`src/rtl/flux_write_encoder.sv`:
```
// flux_write_encoder
// Transmit-side flux regenerator: buffers flux-interval words (clk cycles
// between transitions) in a FIFO and replays them as timed wr_data pulses
// under a wr_gate envelope.
// Optional build macro FLUX_WRITE_INDEX_SYNC_EN: when defined, the first
// interval is popped only on a rising edge of index_in seen while the FIFO
// holds data; otherwise index_in is ignored.
module flux_write_encoder #(
    parameter int unsigned FIFO_DEPTH   = 16,
    parameter int unsigned CNT_WIDTH    = 16,
    parameter int unsigned PULSE_WIDTH  = 10,
    parameter int unsigned MIN_INTERVAL = 20
) (
    input  logic                            clk,
    input  logic                            rst,
    input  logic [CNT_WIDTH-1:0]            s_data,
    input  logic                            s_valid,
    output logic                            s_ready,
    input  logic                            start,
    input  logic                            abort,
    input  logic                            index_in,
    output logic                            wr_gate,
    output logic                            wr_data,
    output logic                            busy,
    output logic                            done,
    output logic                            underrun,
    output logic [$clog2(FIFO_DEPTH):0]     fifo_level,
    output logic [31:0]                     pulse_count
);

    localparam int unsigned AW   = $clog2(FIFO_DEPTH);
    localparam int unsigned LW   = AW + 1;
    localparam int unsigned PW_W = $clog2(PULSE_WIDTH + 1);

    typedef enum logic [1:0] {
        IDLE,
        ARM,
        WRITE,
        TAIL
    } state_t;

    state_t                 state;
    logic [CNT_WIDTH-1:0]   mem [FIFO_DEPTH];
    logic [AW-1:0]          wr_ptr;
    logic [AW-1:0]          rd_ptr;
    logic [CNT_WIDTH-1:0]   head;
    logic [CNT_WIDTH-1:0]   interval_eff;
    logic [CNT_WIDTH-1:0]   cnt;
    logic [PW_W-1:0]        pw_cnt;
    logic                   fifo_empty;
    logic                   push;
    logic                   pop;
    logic                   arm_go;
    logic                   fire;

    assign fifo_empty = (fifo_level == '0);
    assign s_ready    = (fifo_level != LW'(FIFO_DEPTH));
    assign push       = s_valid && s_ready && !abort;
    assign head       = mem[rd_ptr];
    assign busy       = (state != IDLE);

    // Nonzero intervals shorter than the minimum are stretched to it
    assign interval_eff = (head < CNT_WIDTH'(MIN_INTERVAL)) ? CNT_WIDTH'(MIN_INTERVAL) : head;

`ifdef FLUX_WRITE_INDEX_SYNC_EN
    logic index_prev;
    logic index_rise;

    assign index_rise = index_in && !index_prev;

    // Previous index level for rising-edge detection
    always_ff @(posedge clk) begin
        if (rst) index_prev <= 1'b0;
        else     index_prev <= index_in;
    end

    assign arm_go = (state == ARM) && !fifo_empty && index_rise;
`else
    logic unused_index;
    assign unused_index = index_in;
    assign arm_go = (state == ARM) && !fifo_empty;
`endif

    // Counter expiry in WRITE is the pop point for the next interval
    assign fire = (state == WRITE) && (cnt == '0);
    assign pop  = !abort && (arm_go || (fire && !fifo_empty));

    // FIFO storage; no reset needed, validity is tracked by the pointers
    always_ff @(posedge clk) begin
        if (push) mem[wr_ptr] <= s_data;
    end

    // FIFO pointers and occupancy; abort flushes and drops any same-cycle push
    always_ff @(posedge clk) begin
        if (rst || abort) begin
            wr_ptr     <= '0;
            rd_ptr     <= '0;
            fifo_level <= '0;
        end else begin
            if (push) wr_ptr <= wr_ptr + AW'(1);
            if (pop)  rd_ptr <= rd_ptr + AW'(1);
            case ({push, pop})
                2'b10:   fifo_level <= fifo_level + LW'(1);
                2'b01:   fifo_level <= fifo_level - LW'(1);
                default: fifo_level <= fifo_level;
            endcase
        end
    end

    // Sequencer: arm, interval countdown, pulse generation and tail-off
    always_ff @(posedge clk) begin
        if (rst) begin
            state       <= IDLE;
            wr_gate     <= 1'b0;
            wr_data     <= 1'b0;
            done        <= 1'b0;
            underrun    <= 1'b0;
            pulse_count <= '0;
            cnt         <= '0;
            pw_cnt      <= '0;
        end else begin
            done <= 1'b0;
            if (abort) begin
                state   <= IDLE;
                wr_gate <= 1'b0;
                wr_data <= 1'b0;
            end else begin
                // Pulse width timer; never overlaps a new pulse since
                // every interval exceeds the pulse width
                if (wr_data) begin
                    if (pw_cnt == '0) wr_data <= 1'b0;
                    else              pw_cnt  <= pw_cnt - PW_W'(1);
                end
                case (state)
                    IDLE: begin
                        if (start) begin
                            underrun    <= 1'b0;
                            pulse_count <= '0;
                            state       <= ARM;
                        end
                    end
                    ARM: begin
                        if (arm_go) begin
                            if (head == '0) begin
                                done  <= 1'b1;
                                state <= IDLE;
                            end else begin
                                // Load N-1 so the pulse lands N cycles after the gate
                                cnt     <= interval_eff - CNT_WIDTH'(1);
                                wr_gate <= 1'b1;
                                state   <= WRITE;
                            end
                        end
                    end
                    WRITE: begin
                        if (fire) begin
                            wr_data <= 1'b1;
                            pw_cnt  <= PW_W'(PULSE_WIDTH - 1);
                            if (pulse_count != '1) pulse_count <= pulse_count + 32'd1;
                            if (fifo_empty) begin
                                underrun <= 1'b1;
                                state    <= TAIL;
                            end else if (head == '0) begin
                                state <= TAIL;
                            end else begin
                                cnt <= interval_eff - CNT_WIDTH'(1);
                            end
                        end else begin
                            cnt <= cnt - CNT_WIDTH'(1);
                        end
                    end
                    TAIL: begin
                        if (!wr_data) begin
                            wr_gate <= 1'b0;
                            done    <= !underrun;
                            state   <= IDLE;
                        end
                    end
                    default: state <= IDLE;
                endcase
            end
        end
    end

endmodule

```
`config.mk`:
```
export PLATFORM = ihp-sg13g2
export DESIGN_NAME = flux_write_encoder
export DESIGN_NICKNAME = d
export VERILOG_FILES = /design/src/rtl/flux_write_encoder.sv
export SDC_FILE = /design/constraint.sdc
export NUM_CORES = 1
export LEC_CHECK = 0
export ABC_AREA = 1
export BUFFER_PORTS_ARGS = -buffer_cell sg13g2_buf_1
export CELL_PAD_IN_SITES_DETAIL_PLACEMENT = 1
export CELL_PAD_IN_SITES_GLOBAL_PLACEMENT = 1
export CORE_MARGIN = 22
export CORE_UTILIZATION = 45
export CTS_BUF_LIST = sg13g2_buf_4
export DETAILED_ROUTE_END_ITERATION = 16
export GPL_ROUTABILITY_DRIVEN = 1
export PLACE_DENSITY = 0.77
export SLEW_MARGIN = 40
export SYNTH_ARGS = -nofsm -noshare
export SYNTH_HDL_FRONTEND = slang
export SYNTH_SLANG_ARGS = --single-unit
```
`constraint.sdc`:
```
create_clock -name clk -period 2.5 [get_ports clk]
set_clock_uncertainty 0.15 [all_clocks]
set_input_delay 0.25 -clock clk [delete_from_list [all_inputs] [get_ports clk]]
set_output_delay 0.25 -clock clk [all_outputs]
set_load 0.05 [all_outputs]
```
==> flow_metrics.env, run 1 <==
export IMPL_status="finished with violations"
export IMPL_violations="max-fanout violations, negative setup slack"
export IMPL_synthDistinctLibCells=36
export IMPL_placed_cells=2640
export IMPL_wl_metal2_mm=39.7
export IMPL_grt_overflow=0
export IMPL_yosysSeqAreaShare_pct=52.2
export IMPL_rows=69
export IMPL_die_w_um=307
export IMPL_synth_area_mm2=0.0310
export IMPL_grt_max_degree=17
export IMPL_reg2reg_slack_ps=-290
export IMPL_drcViolationCount=0
export IMPL_avgSynthCellArea_um2=14.7
export IMPL_cpPeakStageDelay_ps=200
export IMPL_r2r_start="pulse_count[1]$_SDFFE_PP0P_"
export IMPL_ios=65
export IMPL_fin_ws_ps=-288
export IMPL_vias_per_cell=5.62
export IMPL_core_area_mm2=0.0685
export IMPL_dp_hpwl_mm=54.3
export IMPL_worst_slew_pin_slew_ps=477
export IMPL_holdWs_ps=36.7
export IMPL_utilization_pct=55.6
export IMPL_p_per_area_mw_per_mm2=283
export IMPL_synth_warnings=1
export IMPL_crit_type="flip-flop to flip-flop"
export IMPL_relSlewSlack_pct=81.0
export IMPL_drv_fanout=1
export IMPL_cts_buffers=78
export IMPL_nNetsFinal=2838
export IMPL_synth_seq_cells=331
export IMPL_clkSlewWorstSetupHoldPaths_ps=50
export IMPL_drive_gt1_share_pct=12.0
export IMPL_worstReg2RegEnd="pulse_count[11]$_SDFFE_PP0P_"
export IMPL_wl_mm=73.7
export IMPL_p_leak_uw=1.76
export IMPL_min_path_cells=4
export IMPL_rsz0062_at_grt="true"
export IMPL_clk_latency_ps=450
export IMPL_drv_cap=0
export IMPL_min_period_ps=2790
export IMPL_period_share_pct=112
export IMPL_routed_via_count=16050
export IMPL_start_kind="flip-flop"
export IMPL_dominantRegCellSynth="dfrbpq_1"
export IMPL_drtIter0Drc=705
export IMPL_globalRoutemetal3Util_pct=15.7
export IMPL_cts_tree="done"
export IMPL_ys_top_cells_by_area="dfrbpq_1 52%, nand2_1 11%, o21ai_1 10%, nand3_1 6.0%, a21oi_1 4.4%"
export IMPL_grt_usage_pct=10.1
export IMPL_cts_sinks=331
export IMPL_finalSetupViolations=32
export IMPL_ctsHtreeMaxLevel=4
export IMPL_worst_hold_startpoint="abort"
export IMPL_worst_r2r_cell_count=19
export IMPL_taps=0
export IMPL_die_y_um=307
export IMPL_final_max_slew_viol_count=0
export IMPL_crit_slowest_cell="dfrbpq_2"
export IMPL_hold_path_end="pw_cnt[1]$_SDFFE_PP0N_"
export IMPL_diodes=0
export IMPL_port_buffers=63
export IMPL_fin_cells=2854
export IMPL_yosysMostFrequentCell="nand2_1"
export IMPL_path_cells="nand3_1 > nor3_2 > nand4_1 > nor3_2 > nand4_1 > nor3_2 > nand4_1 > nor3_2 > nand3_1 > nor3_2 > nand3_1 > nor3_2 > nand3_1 > buf_8 > nand2_2 > inv_8 > buf_16 > nor2_2 > nor2_1"
export IMPL_cp_data_required_time_ps=2690
export IMPL_crit_arrival_ps=2970
export IMPL_min_path_type="input pin to flip-flop"
export IMPL_dr_wl_metal3_mm=31.7
export IMPL_ir_drop_v=0.00424
export IMPL_design_die_area_mm2=0.0940
export IMPL_use_metal2_pct=25.4
export IMPL_crit_path_end_kind="flip-flop"
export IMPL_wl_per_cell_um=25.8
export IMPL_antenna_found_initial=0
export IMPL_fmax_mhz=359
export IMPL_grt_pass1_vias=16377
export IMPL_detail_route_antenna_nets=0
export IMPL_cts_root_buf="buf_4"
export IMPL_tns_ps=-7730
export IMPL_first_pass_iters=5
export IMPL_cpMostUsedCell="nor3_2"
export IMPL_netlist_top_cells_count="463 x nand2_1, 348 x o21ai_1, 331 x dfrbpq_1"
export IMPL_globalplace_congestion=0.480
export IMPL_postSynthCellCount=2117
export IMPL_clockBufferDepth=3
export IMPL_yosys_area_top_type="dfrbpq_1"
export IMPL_synth_top_area_share_pct=52.2
export IMPL_area_growth_pct=22.7
export IMPL_start_util_pct=45.3
export IMPL_grt_pass1_wl_mm=113
export IMPL_dr_wl_metal4_mm=2.24
export IMPL_hold_violations=0
export IMPL_grt_most_used_layer="Metal2"
export IMPL_crit_fanout=8
export IMPL_use_metal4_pct=0.187
## timing repair
action                                  CTS  global route
resized for setup                        34           101
setup buffers                            26            71
hold endpoints to repair                 53             1
pin swaps                                15            54
cloned                                    0             0
hold buffers                             16             1
endpoints found under the setup margin   51            60
## worst max-delay path by stage
| stage | startpoint | endpoint | slack, ps | cells after the start |
|---|---|---|---|---|
| 2_1_floorplan | pulse_count[1]$_SDFFE_PP0P_ | pulse_count[11]$_SDFFE_PP0P_ | -250 | 24 |
| 3_3_place_gp | pulse_count[2]$_SDFFE_PP0P_ | pulse_count[9]$_SDFFE_PP0P_ | -30 | 18 |
| 3_5_place_dp | flip-flop | cnt[13]$_SDFFE_PP0P_ | -390 | 23 |
| 4_1_cts | pulse_count[1]$_SDFFE_PP0P_ | pulse_count[11]$_SDFFE_PP0P_ | -170 | 19 |
| 5_1_grt | pulse_count[1]$_SDFFE_PP0P_ | pulse_count[24]$_SDFFE_PP0P_ | -460 | 18 |
| 6_report | pulse_count[1]$_SDFFE_PP0P_ | pulse_count[11]$_SDFFE_PP0P_ | -290 | 19 |
## per-layer routing
metal,share of wire [%],up-vias
Metal1,-,8316
Metal2,54,7402
Metal3,43,332
Metal4,3.0,0
Metal5,0,-
## cell usage in the layout, fill, tap and decap left out, types with 3 or more instances in the layout
cell type        n
nand4_1          6
nor3_1          23
nor4_1           3
nor3_2           9
inv_1          168
a21oi_1        138
nor2_2          46
dfrbpq_1       323
a221oi_1         7
inv_4            6
nand3b_1         3
nand3_1        204
and2_2           3
tiehi          331
nor2_1          79
o21ai_1        348
xnor2_1          6
and3_1           6
inv_2           26
nand2_1        441
nor2b_1          7
buf_4           94
buf_2           64
a21oi_2         12
buf_8           30
dlygate4sd3_1   17
buf_16           6
nor2b_2          6
and2_1           5
dfrbpq_2         8
nand2_2         28
a22oi_1          7
buf_1          345
nand2b_1        38
## registers in the layout, summed over array words and instances, names as in the netlist, 2 cells and up, named ones only
| name | count |
|---|---|
| mem | 256 |
| cnt | 16 |
| wr_ptr | 4 |
| fifo_level | 5 |
| rd_ptr | 4 |
| state | 2 |
| pw_cnt | 4 |
| pulse_count | 32 |
## cell type report
type | count | area, µm²
fillers | 4881 | 30400
flip-flops and latches | 331 | 16200
multi-input cells | 1435 | 12600
repair buffers | 475 | 4530
tie cells | 331 | 2400
clock buffers | 81 | 1180
inverters | 164 | 947
clock inverters | 37 | 240
## cells by family (layout without fill, tap and decap cells)
group	count (synthesis)	after routing	share of synthesized area (%)
AOI/OAI and AO/OA	514	514	15.2
xor gates and xnor gates	8	8	0.374
buffers and inverters	350	757	8.16
DFF	331	331	52.2
muxes	2	2	0.117
other	1	331	0.0234
and+or+nand+nor	911	911	23.9
## worst max-delay path: cells and delay by family (launching register included)
family,cells,cell delay [ps]
flip-flops,1,200
buffers and inverters,3,290
AND/OR/NAND/NOR,16,2040
## stage by stage
step           setup WS (ps)  total power (µW)  instance area, µm²
2_1_floorplan           -252              7920               33500
3_3_place_gp           -30.3              8090               35200
3_5_place_dp            -393              8120               35200
4_1_cts                 -172             10700               37200
5_1_grt                 -463             11100               38100
6_report                -288             10800               38100
## where the power goes
part / switching, µW / internal [µW] / total [µW]
Combinational: 482 / 269 / 752
Sequential: 58.0 / 7320 / 7370
Clock: 1400 / 1250 / 2660
Power figures use the tool's default switching activity.
==> run 2, diff against run 1 <==
--- a/config.mk
+++ b/config.mk
@@ -7,6 +7,7 @@
 export LEC_CHECK = 0
 export ABC_AREA = 1
 export BUFFER_PORTS_ARGS = -buffer_cell sg13g2_buf_1
+export CAP_MARGIN = 20
 export CELL_PAD_IN_SITES_DETAIL_PLACEMENT = 1
 export CELL_PAD_IN_SITES_GLOBAL_PLACEMENT = 1
 export CORE_MARGIN = 22
==> constraint.sdc (replaced) <==
create_clock -name clk -period 2.5 [get_ports clk]
set_clock_uncertainty 0.15 [all_clocks]
set_input_delay 0.25 -clock clk [delete_from_list [all_inputs] [get_ports clk]]
set_output_delay 0.25 -clock clk [all_outputs]
set_load 0.01 [all_outputs]
==> run 2 against run 1 <==
Compared with the run above: worst hold slack better by 46 ps; global-route usage is 0.097 points lower; sequential cell count stayed put; power is 0.56% lower; first-iteration DRC count is 16% higher; highest routed layer unchanged; via count is 0.87% lower; sequential share of layout area is 0.068 points lower; setup slack worse by 32 ps; wire length is 0.15% higher; register-to-register slack worse by 30 ps; the flow still finishes with violations (max-fanout violations, negative setup slack); clock power hardly changed; critical path type unchanged.
==> flow_metrics.env, run 2 (synthesis results as in run 1) <==
export IMPL_grt_pass1_vias=16346
export IMPL_start_util_pct=45.3
export IMPL_first_pass_iters=4
export IMPL_drcViolationCount=0
export IMPL_cts_buffers=79
export IMPL_worst_slew_pin_slew_ps=499
export IMPL_port_buffers=63
export IMPL_num_fill_cells=4897
export IMPL_use_metal4_pct=0.0183
export IMPL_grt_most_used_layer="Metal2"
export IMPL_taps=0
export IMPL_rows=69
export IMPL_violations="max-fanout violations, negative setup slack"
export IMPL_drtIter0Drc=818
export IMPL_drv_fanout=1
export IMPL_dp_hpwl_mm=55.3
export IMPL_ir_drop_v=0.00400
export IMPL_fin_ws_ps=-320
export IMPL_ios=65
export IMPL_reg2reg_slack_ps=-320
export IMPL_routed_via_count=15910
export IMPL_crit_fanout=3
export IMPL_crit_type="flip-flop to flip-flop"
export IMPL_regMostFlops="mem"
export IMPL_ctsHtreeMaxLevel=4
export IMPL_final_area_mm2=0.0381
export IMPL_multi_input_area_mm2=0.0125
export IMPL_grt_max_degree=17
export IMPL_cts_sinks=331
export IMPL_fin_cells=2866
export IMPL_wl_mm=73.8
export IMPL_min_path_type="input pin to flip-flop"
export IMPL_grt_overflow=0
export IMPL_top_regs="mem x256, pulse_count x32, cnt x16"
export IMPL_layout_common_cells="445 x nand2_1, 351 x buf_1, 348 x o21ai_1"
export IMPL_crit_arrival_ps=2980
export IMPL_cpMostUsedCell="buf_1"
export IMPL_p_per_area_mw_per_mm2=281
export IMPL_drv_cap=0
export IMPL_ff_latch_area_mm2=0.0162
export IMPL_clockBufferDepth=3
export IMPL_status="finished with violations"
export IMPL_tns_ps=-6960
export IMPL_clkSlewWorstSetupHoldPaths_ps=50
export IMPL_relSlewSlack_pct=80.1
export IMPL_hold_violations=0
export IMPL_finalSetupViolations=31
export IMPL_design_die_area_mm2=0.0940
export IMPL_final_common_cell="nand2_1"
export IMPL_cp_data_required_time_ps=2660
export IMPL_use_metal2_pct=25.7
export IMPL_fmax_mhz=355
export IMPL_period_share_pct=113
export IMPL_detail_route_antenna_nets=0
export IMPL_globalplace_congestion=0.482
export IMPL_final_max_slew_viol_count=0
export IMPL_die_w_um=307
export IMPL_start_kind="flip-flop"
export IMPL_area_growth_pct=22.9
export IMPL_largest_register_ffs=256
export IMPL_grt_usage_pct=9.98
export IMPL_wl_per_cell_um=25.7
export IMPL_diodes=0
export IMPL_drive_gt1_share_pct=11.5
export IMPL_antenna_found_initial=0
export IMPL_p_leak_uw=1.76
export IMPL_placed_cells=2668
export IMPL_cpPeakStageDelay_ps=190
export IMPL_cts_tree="done"
export IMPL_cts_root_buf="buf_4"
export IMPL_min_period_ps=2820
export IMPL_clk_latency_ps=440
export IMPL_place_area_mm2=0.0354
export IMPL_rsz0062_at_grt="true"
export IMPL_grt_pass1_wl_mm=112
export IMPL_globalRoutemetal3Util_pct=15.3
export IMPL_crit_path_end_kind="flip-flop"
export IMPL_core_area_mm2=0.0685
export IMPL_vias_per_cell=5.55
export IMPL_crit_slowest_cell="dfrbpq_2"
export IMPL_die_y_um=307
export IMPL_utilization_pct=55.7
export IMPL_nNetsFinal=2852
[run 2: where the power goes]
part / total, µW / internal (µW) / switching [µW]
combinational: 714 / 274 / 440
sequential: 7380 / 7320 / 61.0
clock: 2630 / 1240 / 1390
total: 10700 / 8830 / 1890
[run 2: repair_timing]
action,4_1_cts,5_1_grt
pin swaps,9,44
cloned,0,0
hold buffers,19,0
setup endpoints to repair,52,61
endpoints found under the hold margin,47,0
setup buffers,26,44
gates resized for setup,26,102
[run 2: final cells by class]
| cell class | instances | share of cell area [%] |
|---|---|---|
| multi-input combinational | 1435 | 32.9 |
| clock inverter | 36 | 0.557 |
| sequential | 331 | 42.5 |
| timing repair buffer | 488 | 12.2 |
| clock buffer | 81 | 3.08 |
| inverter | 164 | 2.45 |
| tie | 331 | 6.30 |
[run 2: worst max-delay path, delay by kind of cell (launching register included)]
kind / cells / cell delay [ps]
buf+inv: 20 / 1450
flops: 1 / 190
simple gates: 9 / 890
[run 2: routing by layer]
layer / vias to the layer above / routed length, µm
Metal3: 253 / 30600
Metal4: 0 / 1720
Metal5: - / 0
Metal2: 7332 / 41400
Metal1: 8325 / -
[run 2: final timing paths]
| check | startpoint | end | cells past startpoint |
|---|---|---|---|
| setup / recovery | pulse_count[2]$_SDFFE_PP0P_ | pulse_count[10]$_SDFFE_PP0P_ | 29 |
| hold / removal | s_valid | wr_ptr[0]$_SDFFE_PP0P_ | 5 |
| setup reg to reg | pulse_count[2]$_SDFFE_PP0P_ | pulse_count[10]$_SDFFE_PP0P_ | 29 |
| hold reg to reg | mem[14][6]$_DFFE_PP_ | mem[14][6]$_DFFE_PP_ | 2 |
[run 2: metrics by stage]
stage                     hold WS (ps)  power, µW  setup slack, ps
final                             82.6      10700             -320
after global routing              42.7      11100             -552
after CTS                         37.4      10700             -143
after detailed placement           127       8090             -227
after global placement             124       8060            -24.2
after floorplan                    106       7870             -132
==> run 3, diff against run 2 <==
--- a/config.mk
+++ b/config.mk
@@ -15,8 +15,10 @@
 export CTS_BUF_LIST = sg13g2_buf_4
 export DETAILED_ROUTE_END_ITERATION = 16
 export GPL_ROUTABILITY_DRIVEN = 1
+export MAX_ROUTING_LAYER = Metal4
 export PLACE_DENSITY = 0.77
-export SLEW_MARGIN = 40
+export SKIP_CTS_REPAIR_TIMING = 1
+export SLEW_MARGIN = 5
 export SYNTH_ARGS = -nofsm -noshare
 export SYNTH_HDL_FRONTEND = slang
 export SYNTH_SLANG_ARGS = --single-unit
==> run 3 against run 2 <==
Compared with the run above: sequential share of layout area grew 0.36 points; global-route usage grew 3.6 points; sequential cell count is the same; the run still ends with max-fanout violations, negative setup slack unresolved; combinational power shrank 3%; die area is the same; sequential power is essentially flat; clock-buffer cell count is the same; clock power is essentially flat.
==> flow_metrics.env, run 3 (synthesis results as in run 1) <==
export IMPL_clkSlewWorstSetupHoldPaths_ps=50
export IMPL_drv_cap=0
export IMPL_antenna_found_initial=0
export IMPL_p_per_area_mw_per_mm2=283
export IMPL_ir_drop_v=0.00407
export IMPL_cp_data_required_time_ps=2670
export IMPL_p_leak_uw=1.78
export IMPL_die_w_um=307
export IMPL_drive_gt1_share_pct=11.0
export IMPL_placed_cells=2668
export IMPL_fin_cells=2840
export IMPL_crit_slowest_cell="dfrbpq_2"
export IMPL_cpMostUsedCell="buf_1"
export IMPL_cpPeakStageDelay_ps=190
export IMPL_crit_fanout=3
export IMPL_final_common_cell="nand2_1"
export IMPL_crit_path_end_kind="flip-flop"
export IMPL_area_growth_pct=21.8
export IMPL_worstReg2RegEnd="pulse_count[12]$_SDFFE_PP0P_"
export IMPL_layout_common_cells="447 x nand2_1, 348 x o21ai_1, 331 x tiehi"
export IMPL_worst_slew_pin_slew_ps=533
export IMPL_regMostFlops="mem"
export IMPL_cts_tree="done"
export IMPL_grt_usage_pct=13.6
export IMPL_nNetsFinal=2826
export IMPL_worst_r2r_cell_count=29
export IMPL_drv_fanout=1
export IMPL_min_period_ps=2770
export IMPL_hold_path_end="state[0]$_SDFFE_PP0P_"
export IMPL_globalplace_congestion=0.593
export IMPL_rsz0062_at_grt="true"
export IMPL_wl_mm=72.8
export IMPL_r2r_start="pulse_count[2]$_SDFFE_PP0P_"
export IMPL_period_share_pct=111
export IMPL_drcViolationCount=0
export IMPL_first_pass_iters=5
export IMPL_largest_register_ffs=256
export IMPL_rows=69
export IMPL_worst_hold_startpoint="start"
export IMPL_cts_root_buf="buf_4"
export IMPL_die_y_um=307
export IMPL_grt_max_degree=17
export IMPL_violations="max-fanout violations, negative setup slack"
export IMPL_core_area_mm2=0.0685
export IMPL_cts_sinks=331
export IMPL_start_kind="flip-flop"
export IMPL_min_path_type="input pin to flip-flop"
export IMPL_wl_per_cell_um=25.7
export IMPL_grt_pass1_vias=16322
export IMPL_taps=0
export IMPL_drtIter0Drc=794
export IMPL_ctsHtreeMaxLevel=4
export IMPL_min_path_cells=4
export IMPL_start_util_pct=45.3
export IMPL_clockBufferDepth=3
export IMPL_design_die_area_mm2=0.0940
export IMPL_top_regs="mem x256, pulse_count x32, cnt x16"
export IMPL_port_buffers=63
export IMPL_hold_violations=0
export IMPL_reg2reg_slack_ps=-270
export IMPL_final_max_slew_viol_count=0
export IMPL_vias_per_cell=5.58
export IMPL_status="finished with violations"
export IMPL_clk_latency_ps=450
export IMPL_dp_hpwl_mm=55.3
export IMPL_fin_ws_ps=-273
export IMPL_grt_pass1_wl_mm=111
export IMPL_relSlewSlack_pct=78.8
export IMPL_crit_type="flip-flop to flip-flop"
export IMPL_fmax_mhz=361
export IMPL_diodes=0
export IMPL_ios=65
export IMPL_tns_ps=-3520
export IMPL_grt_overflow=0
export IMPL_crit_arrival_ps=2950
export IMPL_finalSetupViolations=31
export IMPL_routed_via_count=15859
export IMPL_detail_route_antenna_nets=0
export IMPL_cts_buffers=79
[run 3: layout make-up]
type                    count  area (µm²)
fillers                  4904       30700
flip-flops and latches    331       16200
multi-input cells        1435       12500
repair buffers            462        4380
tie cells                 331        2400
clock buffers              81        1180
inverters                 164         936
clock inverters            36         212
[run 3: worst max-delay path by stage]
| stage | cells past startpoint | slack (ps) | to | start |
|---|---|---|---|---|
| CTS | 22 | -260 | cnt[13]$_SDFFE_PP0P_ | flip-flop |
| global placement | 18 | -20 | pulse_count[20]$_SDFFE_PP0P_ | pulse_count[2]$_SDFFE_PP0P_ |
| floorplan | 24 | -130 | pulse_count[11]$_SDFFE_PP0P_ | pulse_count[1]$_SDFFE_PP0P_ |
| finish | 29 | -270 | pulse_count[12]$_SDFFE_PP0P_ | pulse_count[2]$_SDFFE_PP0P_ |
| detailed placement | 22 | -230 | cnt[13]$_SDFFE_PP0P_ | flip-flop |
| global route | 29 | -490 | pulse_count[12]$_SDFFE_PP0P_ | pulse_count[2]$_SDFFE_PP0P_ |
[run 3: per-stage QoR]
stage	hold WS, ps	worst slack, ps	area [µm²]	utilization (%)	total power (µW)
3_3_place_gp	124	-24.2	35400	51.6	8060
2_1_floorplan	106	-132	33500	-	7870
4_1_cts	-194	-260	36800	53.7	10600
6_report	77.7	-273	37800	55.2	10700
5_1_grt	42.3	-492	37800	55.2	11000
3_5_place_dp	127	-227	35400	51.7	8090
[run 3: critical path: cells and delay by family (launching register included)]
family	cells	cell delay (ps)
simple gates	10	920
buf+inv	19	1400
flops	1	190
[run 3: power breakdown]
part | internal (µW) | total, µW | switching (µW)
clock | 1240 | 2630 | 1390
sequential | 7320 | 7380 | 60.1
combinational | 265 | 695 | 430
[run 3: layer usage]
metal | vias to the layer above | wire [µm] | GRT usage (%)
Metal5 | - | 0 | -
Metal4 | 0 | 1390 | 0.0183
Metal3 | 230 | 30600 | 15.3
Metal2 | 7360 | 40800 | 25.0
Metal1 | 8269 | - | -
